## src/rtl/verificador_decrescente_6bits.sv

```systemverilog
// verificador_decrescente_6bits
//
// Self-check stage for the 6-bit ripple down-counter. The checker samples the
// counter value on every clock edge where en=1. It verifies that each sample
// is exactly one below the previous sample, modulo 2^WIDTH. After LOCK_N
// consecutive correct steps it declares lock. While locked it pulses `wrap`
// on every correct 0 -> max step and `err` on every mismatch. Both kinds of
// event are tallied in counters that saturate at their maximum value.
//
// Ports
//   clk       in   single clock, every state change happens on posedge
//   rst_n     in   asynchronous, active-low reset
//   en        in   sample strobe; q_in is sampled only when en=1
//   q_in      in   [WIDTH] counter value under check
//   locked    out  high while the sequence is being tracked correctly
//   err       out  one-cycle pulse on a mismatch while locked
//   wrap      out  one-cycle pulse on a correct 0 -> 2^WIDTH-1 step while locked
//   expected  out  [WIDTH] next value expected (last sample - 1)
//   wrap_cnt  out  [CNT_W] saturating count of wrap pulses
//   err_cnt   out  [CNT_W] saturating count of err pulses
module verificador_decrescente_6bits #(
  parameter int WIDTH  = 6,
  parameter int LOCK_N = 4,
  parameter int CNT_W  = 8
) (
  input  logic             clk,
  input  logic             rst_n,
  input  logic             en,
  input  logic [WIDTH-1:0] q_in,
  output logic             locked,
  output logic             err,
  output logic             wrap,
  output logic [WIDTH-1:0] expected,
  output logic [CNT_W-1:0] wrap_cnt,
  output logic [CNT_W-1:0] err_cnt
);

  // good_reg counts from 0 up to LOCK_N inclusive.
  localparam int GOOD_W = $clog2(LOCK_N + 1);

  localparam logic [WIDTH-1:0]  VAL_ONE  = WIDTH'(1);
  localparam logic [GOOD_W-1:0] GOOD_ONE = GOOD_W'(1);
  localparam logic [GOOD_W-1:0] GOOD_TGT = GOOD_W'(LOCK_N);
  localparam logic [CNT_W-1:0]  CNT_ONE  = CNT_W'(1);
  localparam logic [CNT_W-1:0]  CNT_MAX  = '1;

  typedef enum logic [1:0] {
    EMPTY = 2'd0,
    ACQ   = 2'd1,
    LOCK  = 2'd2
  } state_t;

  state_t            state_reg;
  logic [WIDTH-1:0]  prev_reg;
  logic [WIDTH-1:0]  expected_reg;
  logic [GOOD_W-1:0] good_reg;
  logic              locked_reg;
  logic              err_reg;
  logic              wrap_reg;
  logic [CNT_W-1:0]  wrap_cnt_reg;
  logic [CNT_W-1:0]  err_cnt_reg;

  logic [WIDTH-1:0]  prev_dec;
  logic [WIDTH-1:0]  q_dec;
  logic [GOOD_W-1:0] good_inc;
  logic              step_ok;
  logic              prev_zero;

  // The subtraction wraps, so prev=0 expects the all-ones value.
  assign prev_dec  = prev_reg - VAL_ONE;
  assign q_dec     = q_in - VAL_ONE;
  assign good_inc  = good_reg + GOOD_ONE;
  assign step_ok   = (q_in == prev_dec);
  assign prev_zero = (prev_reg == '0);

  always_ff @(posedge clk or negedge rst_n) begin
    if (!rst_n) begin
      state_reg    <= EMPTY;
      prev_reg     <= '0;
      expected_reg <= '0;
      good_reg     <= '0;
      locked_reg   <= 1'b0;
      err_reg      <= 1'b0;
      wrap_reg     <= 1'b0;
      wrap_cnt_reg <= '0;
      err_cnt_reg  <= '0;
    end else begin
      // Event outputs are single-cycle pulses by default.
      err_reg  <= 1'b0;
      wrap_reg <= 1'b0;

      // Every sample becomes the new reference, whatever the state.
      if (en) begin
        prev_reg     <= q_in;
        expected_reg <= q_dec;
      end

      case (state_reg)
        EMPTY: begin
          // The first sample only seeds prev; nothing to compare yet.
          if (en) begin
            good_reg  <= '0;
            state_reg <= ACQ;
          end
        end

        ACQ: begin
          if (en) begin
            if (step_ok) begin
              good_reg <= good_inc;
              if (good_inc == GOOD_TGT) begin
                state_reg  <= LOCK;
                locked_reg <= 1'b1;
              end
            end else begin
              good_reg <= '0;
            end
          end
        end

        LOCK: begin
          if (en) begin
            if (step_ok) begin
              if (prev_zero) begin
                wrap_reg <= 1'b1;
                if (wrap_cnt_reg != CNT_MAX) wrap_cnt_reg <= wrap_cnt_reg + CNT_ONE;
              end
            end else begin
              err_reg    <= 1'b1;
              locked_reg <= 1'b0;
              good_reg   <= '0;
              state_reg  <= ACQ;
              if (err_cnt_reg != CNT_MAX) err_cnt_reg <= err_cnt_reg + CNT_ONE;
            end
          end
        end

        default: begin
          // The fourth encoding is unreachable. Recover to a clean start.
          state_reg  <= EMPTY;
          good_reg   <= '0;
          locked_reg <= 1'b0;
        end
      endcase
    end
  end

  assign locked   = locked_reg;
  assign err      = err_reg;
  assign wrap     = wrap_reg;
  assign expected = expected_reg;
  assign wrap_cnt = wrap_cnt_reg;
  assign err_cnt  = err_cnt_reg;

endmodule
```

## config.mk

```make
export PLATFORM = ihp-sg13g2
export DESIGN_NAME = verificador_decrescente_6bits
export DESIGN_NICKNAME = d
export VERILOG_FILES = /design/src/rtl/verificador_decrescente_6bits.sv
export SDC_FILE = /design/constraint.sdc
export NUM_CORES = 1
export LEC_CHECK = 0
export ABC_AREA = 1
export CAP_MARGIN = 20
export CORE_MARGIN = 25
export CORE_UTILIZATION = 30
export CTS_BUF_LIST = sg13g2_buf_2
export CTS_CLUSTER_DIAMETER = 150
export DETAILED_ROUTE_END_ITERATION = 12
export DONT_BUFFER_PORTS = 1
export HOLD_SLACK_MARGIN = 0.15
export SYNTH_ARGS = -nofsm -noshare
export SYNTH_HDL_FRONTEND = slang
export SYNTH_SLANG_ARGS = --single-unit
```

## constraint.sdc

```tcl
create_clock -name clk -period 1.1 [get_ports clk]
set_input_delay 0.11 -clock clk [delete_from_list [all_inputs] [get_ports clk]]
set_output_delay 0.11 -clock clk [all_outputs]
set_load 0.02 [all_outputs]
```

# Yosys cells after proc, flatten, opt, wreduce, memory -nomap -nowiden

Cells that the tools add are included.
W data, S select, Z words.

Flip-flop bits (word level): 36
Bits in latches: 0
Bits in writable memories: 0
Memory bits (read-only): 0
Input bits: 9
Output and inout port bits: 25
Memories kept: 0

Add/subtract/negate cells: 5
$mul: 0
Divide/modulo/power cells: 0
$lt $le $gt $ge: 0
Eq/ne operators: 12
Shift operators: 0
Muxes and demuxes: 26
Bitwise logic cells: 2
Reductions and logical operators: 7

Operator list:

| kind                  | count |
|---|---|
| $add A8 B1 Y8 const B | 2 |
| $ne A8 B8 Y1 const B  | 2 |
| $mux W3               | 5 |
| $mux W1               | 12 |
| $mux W2               | 6 |
| $ne A2 B2 Y1 const B  | 6 |
| $reduce_and A6 Y1     | 2 |
| $sub A6 B1 Y6 const B | 2 |
| $pmux W3 S3           | 1 |
| $reduce_and A4 Y1     | 2 |
| $eq A6 B6 Y1          | 1 |
| $logic_not A6 Y1      | 1 |
| $pmux W2 S3           | 1 |
| $reduce_and A5 Y1     | 1 |
| $add A3 B1 Y3 const B | 1 |
| $eq A3 B3 Y1 const B  | 1 |
| $pmux W1 S3           | 1 |
| $eq A2 B1 Y1 const B  | 1 |
| $eq A2 B2 Y1 const B  | 1 |
| $logic_not A2 Y1      | 1 |
| $not A1 Y1            | 2 |

# Depth between registers and ports, before layout

Gate-level depths: netlist of the first run.

Depth in word-level cells: 6
Depth in mapped cells: 15

# Worst setup path after synthesis of the first run

No wires, ideal clock.

Path type: register -> register
Start: register prev_reg[1]
End: register wrap_cnt_reg[0] (netlist: wrap_cnt[0])
Data arrival time: 1.132 ns
Required time: 0.974 ns
Path slack: -0.157 ns
Cell stages (with the launch flop): 12
Cells stage by stage: dfrbpq_1 > nor2_2 > nand3_1 > nand2_1 > nand2_2 > xnor2_1 > nor2_2 > nand2_2 > nor2_2 > nand2_2 > buf_8 > xnor2_1

Longest elaborated chain between the ends: 3

Ends and longest elaborated chain:

| what                            | RTL line | source |
|---|---|---|
| start: declaration              | 54       | `logic [WIDTH-1:0] prev_reg;` |
| start signal: assignment        | 94       | `prev_reg <= q_in;` |
| $sub A6 B1 Y6                   | 70       | `assign prev_dec = prev_reg - VAL_ONE;` |
| $eq A6 B6 Y1                    | 73       | `assign step_ok = (q_in == prev_dec);` |
| $reduce_and A5 Y1 (no line) (*) | --       |  |
| end signal: assignment          | 126      | `if (wrap_cnt_reg != CNT_MAX) wrap_cnt_reg <= wrap_cnt_reg + CNT_ONE;` |
| end: declaration                | 60       | `logic [CNT_W-1:0] wrap_cnt_reg;` |

Mark *: on every way between the ends. The rest lies on a longest branch, timed or not.
A chain may end at the register's enable or synchronous reset.

# Worst setup path in the final report of the first run

Start: register prev_reg[1]
End: register good_reg[0]

Longest elaborated chain between the ends: 5

Ends and longest elaborated chain:

| what                   | RTL line | source |
|---|---|---|
| $sub A6 B1 Y6 (*)      | 70       |  |
| $eq A6 B6 Y1 (*)       | 73       |  |
| $mux W3                | 109      | `if (step_ok) begin` |
| $mux W3                | 108      | `if (en) begin` |
| $pmux W3 S3            | 98       | `case (state_reg)` |
| end signal: assignment | 110      | `good_reg <= good_inc;` |
| end: declaration       | 56       | `logic [GOOD_W-1:0] good_reg;` |

Mark *: on every way between the ends. The rest lies on a longest branch, timed or not. The select of a mux whose other input is x is not followed.

==> results of run 1 <==
power by group:
part           switching [W]  total (W)  internal, W
logic               0.000107   0.000213     0.000106
clock network       0.000306   0.000530     0.000223
registers          0.0000342    0.00183      0.00179
layout make-up:
class	instances	area, um2
repair buffers	80	717
inverters	20	114
multi-input cells	150	1430
flip-flops and latches	36	1770
clock buffers	12	109
clock inverters	4	21.8
fillers	695	6520
Yosys cell counts:
master	number	area (um2)
nand2_1	45	327
dfrbpq_1	36	1760
inv_1	19	103
o21ai_1	17	154
nor2_1	16	116
xnor2_1	14	203
nand3_1	10	90.7
nand2_2	8	87.1
nor2b_1	8	72.6
a21oi_1	7	63.5
a21o_1	6	76.2
nor2_2	4	43.5
nor3_1	3	27.2
xor2_1	3	43.5
a22oi_1	2	21.7
and2_1	2	18.1
buf_1	2	14.5
nand3b_1	2	25.4
and3_1	1	12.7
buf_8	1	23.6
inv_2	1	7.26
nand2b_1	1	9.07
nand4_1	1	10.9
worst max-delay path, stage by stage (launching register included):
cell	delay, ns
dfrbpq_2	0.20
nor2_2	0.08
nand3_1	0.11
buf_1	0.12
nand2_1	0.05
nand2_1	0.05
nand2_1	0.05
nand2_2	0.06
nor2_2	0.09
nand2_2	0.08
nor2b_1	0.10
buf_2	0.11
nand2b_1	0.06
a21oi_1	0.07
layer usage:
metal   track usage (%)  vias up
Metal5                0        -
Metal2             9.57      668
Metal3             6.21       15
Metal4                0        0
Metal1                -      882
cells by family after synthesis:
| group | after synthesis |
|---|---|
| AOI/OAI and AO/OA | 32 |
| xor gates and xnor gates | 17 |
| buffers and inverters | 23 |
| DFF | 36 |
| and+or+nand+nor | 101 |
path summary, 6_finish.rpt:
| path | start | to | slack, ns |
|---|---|---|---|
| min in group asynchronous | rst_n | state_reg[1] | 0.51 |
| setup / recovery | prev_reg[1] | good_reg[0] | -0.24 |
| max in group asynchronous | rst_n | expected[2] | 0.12 |
| setup reg to reg | prev_reg[1] | good_reg[0] | -0.24 |
| hold reg to reg | state_reg[0] | state_reg[0] | 0.32 |
| hold / removal | q_in[5] | wrap | 0.19 |
per-stage QoR:
stage               area [um2]  setup TNS (ns)  hold slack, ns  power [W]  worst slack, ns
finish                    4160           -4.72           0.190    0.00257           -0.244
global route              4160           -7.88           0.170    0.00268           -0.380
CTS                       4080          -10.52           0.170    0.00259           -0.228
detailed placement        3710           -4.26           0.201    0.00200           -0.244
global placement          3710           -3.54           0.200    0.00200           -0.225
floorplan                 3340           -1.78           0.206    0.00195           -0.140
repair_timing:
item	4_1_cts	5_1_grt
gates cloned	0	0
endpoints found under the hold margin	54	0
hold buffers	12	0
endpoints found under the setup margin	24	44
gates resized for setup	4	4
pin swaps	4	6
setup buffers	6	3
==> PnR_summary.wiki, run 1 <==
{| class="wikitable"
! Metric !! Value
|-
| Routed vias/inst || 5.18
|-
| Remaining antenna violation count after routing || 0
|-
| Number of setup violations in the final report || 24
|-
| Post-route DRC || 0
|-
| Floorplan die area || 24,100 um2
|-
| Via count of the first global-routing pass || 1,577
|-
| Count of synthesis-stage warnings from yosys || 1
|-
| Number of standard-cell rows in the floorplan || 27
|-
| Timing-limited maximum frequency || 744 MHz
|-
| Wire length of the first global-routing pass || 10.0 mm
|-
| Xor and xnor area share after synthesis || 7.44%
|-
| Mean Syn Cell Area || 15.9 um2
|-
| Kind of launch point of the worst setup path || register
|-
| Antenna violations before repair || 0
|-
| Number of buffers created by CTS || 9
|-
| Detailed-route wire length || 6.64 mm
|-
| Number of nets produced by synthesis || 218
|-
| Post-synthesis to final-layout area growth || 25.6%
|-
| Maximum number of pins on one net before global-route repair || 37
|-
| Required time reported for the critical path endpoint || 1.23 ns
|-
| Chip width || 155 um
|-
| Minimum setup slack in the final design || -0.244 ns
|-
| Cell total after placement || 259
|-
| Min-Delay Path Class || in2reg
|-
| Setup repair after global routing missed its margin || true
|-
| Tapcells inserted || 0
|-
| Slew at the pin closest to its max-slew limit || 0.229 ns
|-
| Count of buffers inserted at the top-level ports || 0
|-
| Count of max-cap constraint violations || 0
|-
| Largest family of logic cells by synthesized area || simple AND/OR/NAND/NOR gates
|-
| Routability-driven placement congestion ratio || 0.482
|-
| Detailed placer's ending HPWL || 4.76 mm
|-
| Setup CP Type || reg2reg
|-
| Worst VDD drop || 5.01 mV
|-
| Compound-gate portion of the synthesized area || 9.52%
|-
| Layout net count || 306
|-
| TritonCTS clock tree || done
|-
| Number of search-and-repair iterations in the first detailed-routing pass || 4
|-
| Share of the cycle needed by the critical path after routing || 122%
|-
| Latest clock arrival within the worst-skew pair || 0.25 ns
|-
| Number of sinks handled by clock tree synthesis || 36
|-
| Starting density of the core || 31.0%
|-
| Max Transition Viols Final || 0
|-
| Run status || complete, but fails checks
|-
| Cell variety after synth || 23
|-
| Worst hold path stage count || 5
|-
| Mux share of post-synthesis cell area || 0%
|-
| Die height || 155 um
|-
| Leakage power total || 423 nW
|-
| Most common cell after layout, fill and taps aside || buf_1
|-
| DRC violation total after the first TritonRoute iteration || 63
|-
| Power per standard cell area || 618 nW/um2
|-
| Number of buffers between clock root and the deepest sink || 2
|-
| Slew HR || 90.9%
|-
| Clock transition at path regs || 0.06 ns
|-
| Total overflow reported by the global router || 0
|-
| CTS root buf || buf_2
|-
| Time the final worst path needs with I/O delays and setup || 1.34 ns
|-
| Routed Metal2 length || 3.57 mm
|-
| Top sig layer || Metal4
|-
| Routed len/inst || 22.0 um
|-
| Hold Violations, Final || 0
|-
| Number of instances in the synthesized netlist || 209
|-
| Vias post-DR || 1,565
|-
| Worst clock skew || 0.00913 ns
|-
| Fraction of the mapped netlist area in simple logic gates || 25.3%
|-
| Number of H-tree levels || 3
|-
| Peak fanout along the critical path || 4
|-
| Critical path arrival || 1.47 ns
|-
| Core Region || 10,700 um2
|-
| Violated checks || negative setup slack
|-
| Diodes inserted || 0
|-
| Worst r2r path cells || 13
|-
| Sequential element share of the synthesized area || 53.2%
|-
| Netlist area before placement || 3310 um2
|-
| Number of max-fanout violations in the final report || 0
|-
| Metal3 WL post-DR || 3.04 mm
|-
| GRT Total Usage || 3.85%
|-
| Share of cells above drive strength 1 || 14.9%
|-
| Routed length on Metal4 || 39 um
|-
| Endpoint kind of the worst setup timing path || register
|-
| Register bit count reported by yosys || 36
|-
| Final core occ || 39.0%
|-
| Leading cell types in the layout, fill and taps excluded || 59 x buf_1, 42 x nand2_1, 32 x dfrbpq_1
|-
| Final Instance Count excl. Fillers || 302
|-
| I/O pin total || 34
|}
Note: power is estimated with default switching activity, not from simulation.
==> inputs of run 2 (changes only) <==
Settings changed: CORE_UTILIZATION 30 to 57, PLACE_DENSITY set to 0.79, SETUP_SLACK_MARGIN set to 0.3.
==> run 2 against run 1 <==
- sequential power about the same
- clock skew up 0.0031 ns
- total power down 0.71%
- global-route usage up 1.9 points
- sequential share of layout area up 0.82 points
- clock power down 0.9%
- setup slack worse by 0.060 ns
- critical path depth up 1
- die area down 34%
- the flow finishes with violations (negative hold slack, max-fanout violations, negative setup slack)
- fmax down 4.3%
- register-to-register slack worse by 0.06 ns
- non-clock buffer count down 13
==> PnR_summary.wiki, run 2 (synthesis results as in run 1) <==
{| class="wikitable"
! Metric !! Value
|-
| Number of max-fanout violations in the final report || 1 (was 0)
|-
| Post-route cell area || 4090 um2 (was 4160 um2)
|-
| DRC violation total after the first TritonRoute iteration || 144 (was 63)
|-
| I/O pin total || 34 (unchanged)
|-
| Leakage power total || 108 nW (was 423 nW)
|-
| Time the final worst path needs with I/O delays and setup || 1.40 ns (was 1.34 ns)
|-
| Detailed placer's ending HPWL || 4.52 mm (was 4.76 mm)
|-
| Tapcells inserted || 0 (unchanged)
|-
| Required time reported for the critical path endpoint || 1.22 ns (was 1.23 ns)
|-
| Number of standard-cell rows in the floorplan || 19 (was 27)
|-
| Post-synthesis to final-layout area growth || 23.5% (was 25.6%)
|-
| Setup repair after global routing missed its margin || true (unchanged)
|-
| Register-to-register setup slack || -0.30 ns (was -0.24 ns)
|-
| Die height || 126 um (was 155 um)
|-
| Worst clock skew || 0.0122 ns (was 0.00913 ns)
|-
| Kind of launch point of the worst setup path || register (unchanged)
|-
| Run status || complete, but fails checks (unchanged)
|-
| Diodes inserted || 0 (unchanged)
|-
| Minimum setup slack in the final design || -0.304 ns (was -0.244 ns)
|-
| CTS root buf || buf_2 (unchanged)
|-
| Maximum number of pins on one net before global-route repair || 37 (unchanged)
|-
| Max Transition Viols Final || 0 (unchanged)
|-
| Post-route DRC || 0 (unchanged)
|-
| Worst VDD drop || 7.49 mV (was 5.01 mV)
|-
| Count of buffers inserted at the top-level ports || 0 (unchanged)
|-
| Critical path arrival || 1.53 ns (was 1.47 ns)
|-
| Via count of the first global-routing pass || 1,594 (was 1,577)
|-
| Antenna violations before repair || 0 (unchanged)
|-
| Share of cells above drive strength 1 || 19.0% (was 14.9%)
|-
| Routed len/inst || 22.6 um (was 22.0 um)
|-
| Detailed-route wire length || 6.54 mm (was 6.64 mm)
|-
| Total power draw || 0.00255 W (was 0.00257 W)
|-
| Floorplan die area || 15,900 um2 (was 24,100 um2)
|-
| TritonCTS clock tree || done (unchanged)
|-
| Min-Delay Path Class || in2async (was in2reg)
|-
| Clock transition at path regs || 0.07 ns (was 0.06 ns)
|-
| Chip width || 126 um (was 155 um)
|-
| Power per standard cell area || 624 nW/um2 (was 618 nW/um2)
|-
| Endpoint kind of the worst setup timing path || register (unchanged)
|-
| Most common cell after layout, fill and taps aside || buf_1 (unchanged)
|-
| Number of setup violations in the final report || 24 (unchanged)
|-
| Number of buffers between clock root and the deepest sink || 2 (unchanged)
|-
| Timing-limited maximum frequency || 712 MHz (was 744 MHz)
|-
| Number of buffers created by CTS || 9 (unchanged)
|-
| Starting density of the core || 61.2% (was 31.0%)
|-
| Remaining antenna violation count after routing || 0 (unchanged)
|-
| Number of sinks handled by clock tree synthesis || 36 (unchanged)
|-
| Count of max-cap constraint violations || 0 (unchanged)
|-
| Total overflow reported by the global router || 0 (unchanged)
|-
| Peak fanout along the critical path || 4 (unchanged)
|-
| Share of the cycle needed by the critical path after routing || 128% (was 122%)
|-
| Slew HR || 88.1% (was 90.9%)
|-
| Wire length of the first global-routing pass || 10.1 mm (was 10.0 mm)
|-
| Routed vias/inst || 5.67 (was 5.18)
|-
| Latest clock arrival within the worst-skew pair || 0.25 ns (about the same)
|-
| Number of H-tree levels || 3 (unchanged)
|-
| Number of search-and-repair iterations in the first detailed-routing pass || 4 (unchanged)
|-
| Leading cell types in the layout, fill and taps excluded || 53 x buf_1, 37 x nand2_1, 30 x dfrbpq_1 (was 59 x buf_1, 42 x nand2_1, 32 x dfrbpq_1)
|-
| Routability-driven placement congestion ratio || 0.490 (was 0.482)
|-
| Core Region || 5410 um2 (was 10,700 um2)
|-
| Instance area after placement || 3650 um2 (was 3710 um2)
|-
| Hold Violations, Final || 36 (was 0)
|-
| Worst-case hold slack || -0.0411 ns (was 0.190 ns)
|-
| Setup CP Type || reg2reg (unchanged)
|-
| Vias post-DR || 1,640 (was 1,565)
|-
| GRT Total Usage || 5.72% (was 3.85%)
|-
| Layout net count || 293 (was 306)
|-
| Slew at the pin closest to its max-slew limit || 0.299 ns (was 0.229 ns)
|-
| Violated checks || negative hold slack, max-fanout violations, negative setup slack (was negative setup slack)
|}
==> run 2: critical path, cell delays in order (launching register included) <==
cell and delay (ns):
dfrbpq_1 0.21, inv_2 0.05, nand3_1 0.05, buf_4 0.10, buf_1 0.08, nand3b_1 0.12, nand2_2 0.05, nand2_2 0.06
nor2_2 0.09, nand2_2 0.09, buf_1 0.09, nor2b_2 0.06, and2_1 0.12, nand2_2 0.07, o21ai_1 0.04
==> run 2: what timing repair did <==
| action | 4_1_cts | 5_1_grt |
|---|---|---|
| gates resized for setup | 8 | 14 |
| hold buffers | 7 | 3 |
| setup endpoints to repair | 24 | 27 |
| hold endpoints to repair | 54 | 49 |
| setup buffers | 3 | 7 |
| pin swaps | 5 | 8 |
==> run 2: metal layers <==
metal / global-route usage, % / vias to the layer above / part of all wire (%) / wire, um
Metal2: 15.3 / 728 / 54 / 3540
Metal1: - / 852 / - / -
Metal4: 0 / 0 / 5.7 / 373
Metal3: 8.38 / 60 / 40 / 2630
Metal5: 0 / - / 0 / 0
==> run 2: report_power, final <==
group / total [W] / switching (W) / internal [W]
sequential: 0.00183 / 0.0000356 / 0.00180
combinational: 0.000195 / 0.000101 / 0.0000931
clock: 0.000525 / 0.000302 / 0.000223
total: 0.00255 / 0.000439 / 0.00211
==> run 2: stage by stage <==
step	setup WS [ns]	std cells	util, %	TNS (ns)
finish	-0.304	289	75.6	-5.55
global route	-0.431	289	75.6	-8.45
CTS	-0.244	279	73.1	-4.17
detailed placement	-0.252	253	67.5	-4.46
global placement	-0.145	253	67.5	-2.70
floorplan	-0.140	209	-	-1.78
==> run 2: final timing paths <==
kind	end	start	cells past startpoint
min	state_reg[0]	rst_n	0
min reg2reg	good_reg[1]	good_reg[1]	2
max	state_reg[1]	prev_reg[3]	14
max reg2reg	state_reg[1]	prev_reg[3]	14
max in group asynchronous	good_reg[1]	rst_n	0
min in group clk	wrap	q_in[5]	5
==> run 2: cell type report <==
| cell class | instances | area [um2] |
|---|---|---|
| flip-flops and latches | 36 | 1770 |
| multi-input cells | 150 | 1470 |
| fillers | 227 | 1320 |
| repair buffers | 67 | 599 |
| inverters | 20 | 122 |
| clock buffers | 12 | 109 |
| clock inverters | 4 | 21.8 |
==> inputs of run 3 (changes only) <==
Settings changed: ABC_AREA 1 to unset.
==> run 3 against run 2 <==
- the run ends with negative hold slack, negative setup slack unresolved
- register-to-register slack better by 0.07 ns
- worst hold slack worse by 0.0050 ns
- first-iteration DRC count down 60%
- critical path type unchanged
- die area grew 0.33%
- non-clock buffer count fell by 13
- area after synthesis is 0.55% higher
- setup slack gained 0.069 ns
- flip-flop and latch count unchanged
- sequential share of layout area rose by 0.57 points
- sequential power about the same
==> PnR_summary.wiki, run 3 <==
{| class="wikitable"
! Metric !! Value
|-
| Run status || complete, but fails checks (unchanged)
|-
| Violated checks || negative hold slack, negative setup slack (was negative hold slack, max-fanout violations, negative setup slack)
|-
| Timing-limited maximum frequency || 749 MHz (was 712 MHz)
|-
| Peak fanout along the critical path || 3 (was 4)
|-
| Netlist area before placement || 3330 um2 (was 3310 um2)
|-
| CTS root buf || buf_2 (unchanged)
|-
| Cell variety after synth || 27 (was 23)
|-
| Min-Delay Path Class || in2async (unchanged)
|-
| GRT Total Usage || 5.82% (was 5.72%)
|-
| Slew at the pin closest to its max-slew limit || 0.180 ns (was 0.299 ns)
|-
| Number of instances in the synthesized netlist || 181 (was 209)
|-
| Synth Flop Type || dfrbpq_1 (unchanged)
|-
| Biggest area consumer among synthesized cells || dfrbpq_1 (unchanged)
|-
| Maximum number of pins on one net before global-route repair || 37 (unchanged)
|-
| Remaining antenna violation count after routing || 0 (unchanged)
|-
| Number of H-tree levels || 3 (unchanged)
|-
| Mux share of post-synthesis cell area || 4.90% (was 0%)
|-
| Setup CP Type || reg2reg (unchanged)
|-
| Number of max-fanout violations in the final report || 0 (was 1)
|-
| Antenna violations before repair || 0 (unchanged)
|-
| Detailed-route wire length || 6.43 mm (was 6.54 mm)
|-
| Worst clock skew || 0.00916 ns (was 0.0122 ns)
|-
| Mean Syn Cell Area || 18.4 um2 (was 15.9 um2)
|-
| Count of max-cap constraint violations || 0 (unchanged)
|-
| Power per standard cell area || 637 nW/um2 (was 624 nW/um2)
|-
| Count of buffers inserted at the top-level ports || 0 (unchanged)
|-
| Number of setup violations in the final report || 24 (unchanged)
|-
| Via count of the first global-routing pass || 1,567 (was 1,594)
|-
| Critical register-to-register path endpoint || err_cnt[6] (was state_reg[1])
|-
| Leakage power total || 115 nW (was 108 nW)
|-
| Hold Violations, Final || 36 (unchanged)
|-
| DRC violation total after the first TritonRoute iteration || 57 (was 144)
|-
| Detailed placer's ending HPWL || 4.57 mm (was 4.52 mm)
|-
| Register-to-register setup slack || -0.24 ns (was -0.30 ns)
|-
| Worst r2r path cells || 9 (was 14)
|-
| Start point of the critical path || prev_reg[0] (was prev_reg[3])
|-
| Reg-to-Reg Start || prev_reg[0] (was prev_reg[3])
|-
| Slew HR || 92.8% (was 88.1%)
|-
| Wire length of the first global-routing pass || 10.3 mm (was 10.1 mm)
|-
| Sequential element share of the synthesized area || 52.9% (was 53.2%)
|-
| Register bit count reported by yosys || 36 (unchanged)
|-
| Floorplan die area || 16,000 um2 (was 15,900 um2)
|-
| Minimum setup slack in the final design || -0.235 ns (was -0.304 ns)
|-
| Number of buffers between clock root and the deepest sink || 2 (unchanged)
|-
| Post-route cell area || 4040 um2 (was 4090 um2)
|-
| Worst-case hold slack || -0.0461 ns (was -0.0411 ns)
|-
| Commonest cells in the netlist || 36 x dfrbpq_1, 15 x xnor2_1, 13 x nand4_1, 13 x nor2_1, 13 x nor2b_1 (was 45 x nand2_1, 36 x dfrbpq_1, 19 x inv_1)
|-
| Post-synthesis to final-layout area growth || 21.3% (was 23.5%)
|-
| Post-route DRC || 0 (unchanged)
|-
| Starting density of the core || 61.2% (about the same)
|-
| Xor and xnor area share after synthesis || 9.58% (was 7.44%)
|-
| Number of buffers created by CTS || 9 (unchanged)
|-
| Number of nets produced by synthesis || 190 (was 218)
|-
| Vias post-DR || 1,495 (was 1,640)
|-
| Diodes inserted || 0 (unchanged)
|-
| Share of the cycle needed by the critical path after routing || 121% (was 128%)
|-
| Time the final worst path needs with I/O delays and setup || 1.34 ns (was 1.40 ns)
|-
| Endpoint kind of the worst setup timing path || register (unchanged)
|-
| Largest family of logic cells by synthesized area || simple AND/OR/NAND/NOR gates (unchanged)
|-
| Sw Share || 17.0% (was 17.2%)
|-
| Critical path arrival || 1.47 ns (was 1.53 ns)
|-
| Routed vias/inst || 6.08 (was 5.67)
|-
| Part of the power in the clock network || 20.5% (was 20.6%)
|-
| Total power draw || 0.00258 W (was 0.00255 W)
|-
| Core Region || 5450 um2 (was 5410 um2)
|-
| Count of synthesis-stage warnings from yosys || 1 (unchanged)
|-
| Number of search-and-repair iterations in the first detailed-routing pass || 4 (unchanged)
|-
| Total overflow reported by the global router || 0 (unchanged)
|-
| Count of fill cells added during filler insertion || 230 (was 227)
|-
| Internal || 0.00214 W (was 0.00211 W)
|-
| Number of sinks handled by clock tree synthesis || 36 (unchanged)
|-
| Required time reported for the critical path endpoint || 1.24 ns (was 1.22 ns)
|-
| Setup repair after global routing missed its margin || true (unchanged)
|-
| Number of standard-cell rows in the floorplan || 19 (unchanged)
|-
| Max Transition Viols Final || 0 (unchanged)
|-
| Latest clock arrival within the worst-skew pair || 0.25 ns (about the same)
|-
| Leading cell types in the layout, fill and taps excluded || 33 x buf_1, 29 x dfrbpq_1, 19 x buf_2 (was 53 x buf_1, 37 x nand2_1, 30 x dfrbpq_1)
|-
| I/O pin total || 34 (unchanged)
|-
| Routability-driven placement congestion ratio || 0.527 (was 0.490)
|-
| TritonCTS clock tree || done (unchanged)
|-
| Kind of launch point of the worst setup path || register (unchanged)
|-
| Routed len/inst || 26.1 um (was 22.6 um)
|-
| Most common cell after layout, fill and taps aside || buf_1 (unchanged)
|-
| Layout net count || 250 (was 293)
|-
| Instance area after placement || 3610 um2 (was 3650 um2)
|-
| Share of cells above drive strength 1 || 20.7% (was 19.0%)
|-
| Net switching component of the power || 0.000440 W (was 0.000439 W)
|-
| Tapcells inserted || 0 (unchanged)
|-
| Sequential share of power || 71.8% (about the same)
|-
| Termination of the worst setup path || err_cnt[6] (was state_reg[1])
|-
| Die height || 126 um (about the same)
|-
| Hold_buf cts || 7 (unchanged)
|-
| Clock transition at path regs || 0.06 ns (was 0.07 ns)
|-
| Most numerous cell in the Yosys netlist || dfrbpq_1 (was nand2_1)
|-
| Chip width || 126 um (about the same)
|-
| Combinational share of power || 7.7% (was 7.6%)
|-
| Compound-gate portion of the synthesized area || 6.04% (was 9.52%)
|-
| Main area contributors after synthesis || dfrbpq_1 53%, xnor2_1 6.5%, mux2_1 4.9%, nand4_1 4.2%, nor2b_1 3.5% (was dfrbpq_1 53%, nand2_1 9.9%, xnor2_1 6.1%, o21ai_1 4.7%, nor2_1 3.5%)
|-
| Worst VDD drop || 3.90 mV (was 7.49 mV)
|-
| Fraction of the mapped netlist area in simple logic gates || 24.1% (was 25.3%)
|-
| Area share of the largest cell type after synthesis || 52.9% (was 53.2%)
|}
run 3: cell types whose count changed after synthesis, moves of 4 or more:
cell,change
inv_1,-11
mux2_1,+9
o21ai_1,-9
nand2b_1,+4
nor2b_1,+5
xor2_1,+4
nand4_1,+12
and4_1,+6
nand2_1,-41
nand2_2,-8
run 3: stage by stage:
step / utilization (%) / hold slack [ns] / instances / setup WS (ns) / setup TNS (ns)
2_1_floorplan: - / 0.207 / 181 / -0.164 / -1.15
3_3_place_gp: 66.3 / 0.196 / 211 / -0.142 / -2.38
3_5_place_dp: 66.3 / 0.204 / 211 / -0.219 / -3.82
4_1_cts: 72.0 / -0.0408 / 237 / -0.223 / -4.06
5_1_grt: 74.3 / -0.0795 / 246 / -0.338 / -6.81
6_report: 74.3 / -0.0461 / 246 / -0.235 / -3.93
run 3: cell families after synthesis:
family / Yosys count
multiplexers: 9
buffers and inverters: 13
AO/OA/AOI/OAI: 20
XOR/XNOR: 22
AND/OR/NAND/NOR: 81
flip-flops: 36
run 3: power groups by stage:
stage	logic, W	clock network (W)	registers (W)
2_1_floorplan	0.000107	0	0.00187
5_1_grt	0.000219	0.000598	0.00185
3_3_place_gp	0.000134	0	0.00188
3_5_place_dp	0.000141	0	0.00188
6_report	0.000199	0.000528	0.00185
4_1_cts	0.000180	0.000533	0.00185
run 3: timing repair:
| item | CTS | global route |
|---|---|---|
| pin swaps | 7 | 8 |
| hold endpoints to repair | 52 | 36 |
| setup buffers | 3 | 6 |
| setup endpoints to repair | 24 | 34 |
| resized for setup | 9 | 19 |
run 3: worst min-delay path by stage:
stage               cells after the start     endpoint  startpoint
finish                                  0  good_reg[2]       rst_n
global route                            0  expected[0]       rst_n
CTS                                     0  expected[0]       rst_n
detailed placement                      1  expected[4]          en
global placement                        1  expected[5]          en
floorplan                               0          err       rst_n
run 3: routing by layer:
metal | vias up | routed length [um] | GRT usage, %
Metal1 | 790 | - | -
Metal2 | 681 | 3550 | 15.2
Metal3 | 24 | 2780 | 8.81
Metal4 | 0 | 103 | 0
Metal5 | - | 0 | 0
run 3: layout make-up:
class	count	area, um2	share of cell area (%)
clock buffers	12	109	2.69
clock inverters	4	21.8	0.538
inverters	8	43.5	1.08
multi-input cells	132	1540	38.2
flip-flops and latches	36	1780	43.9
repair buffers	54	550	13.6
run 3: worst max-delay path, cell delays in order, from the launching register on:
cell      delay, ns
dfrbpq_2       0.21
buf_2          0.08
buf_1          0.07
or2_2          0.13
nand3b_1       0.04
nand4_1        0.14
nand4_1        0.07
buf_2          0.11
and4_1         0.19
mux2_1         0.17
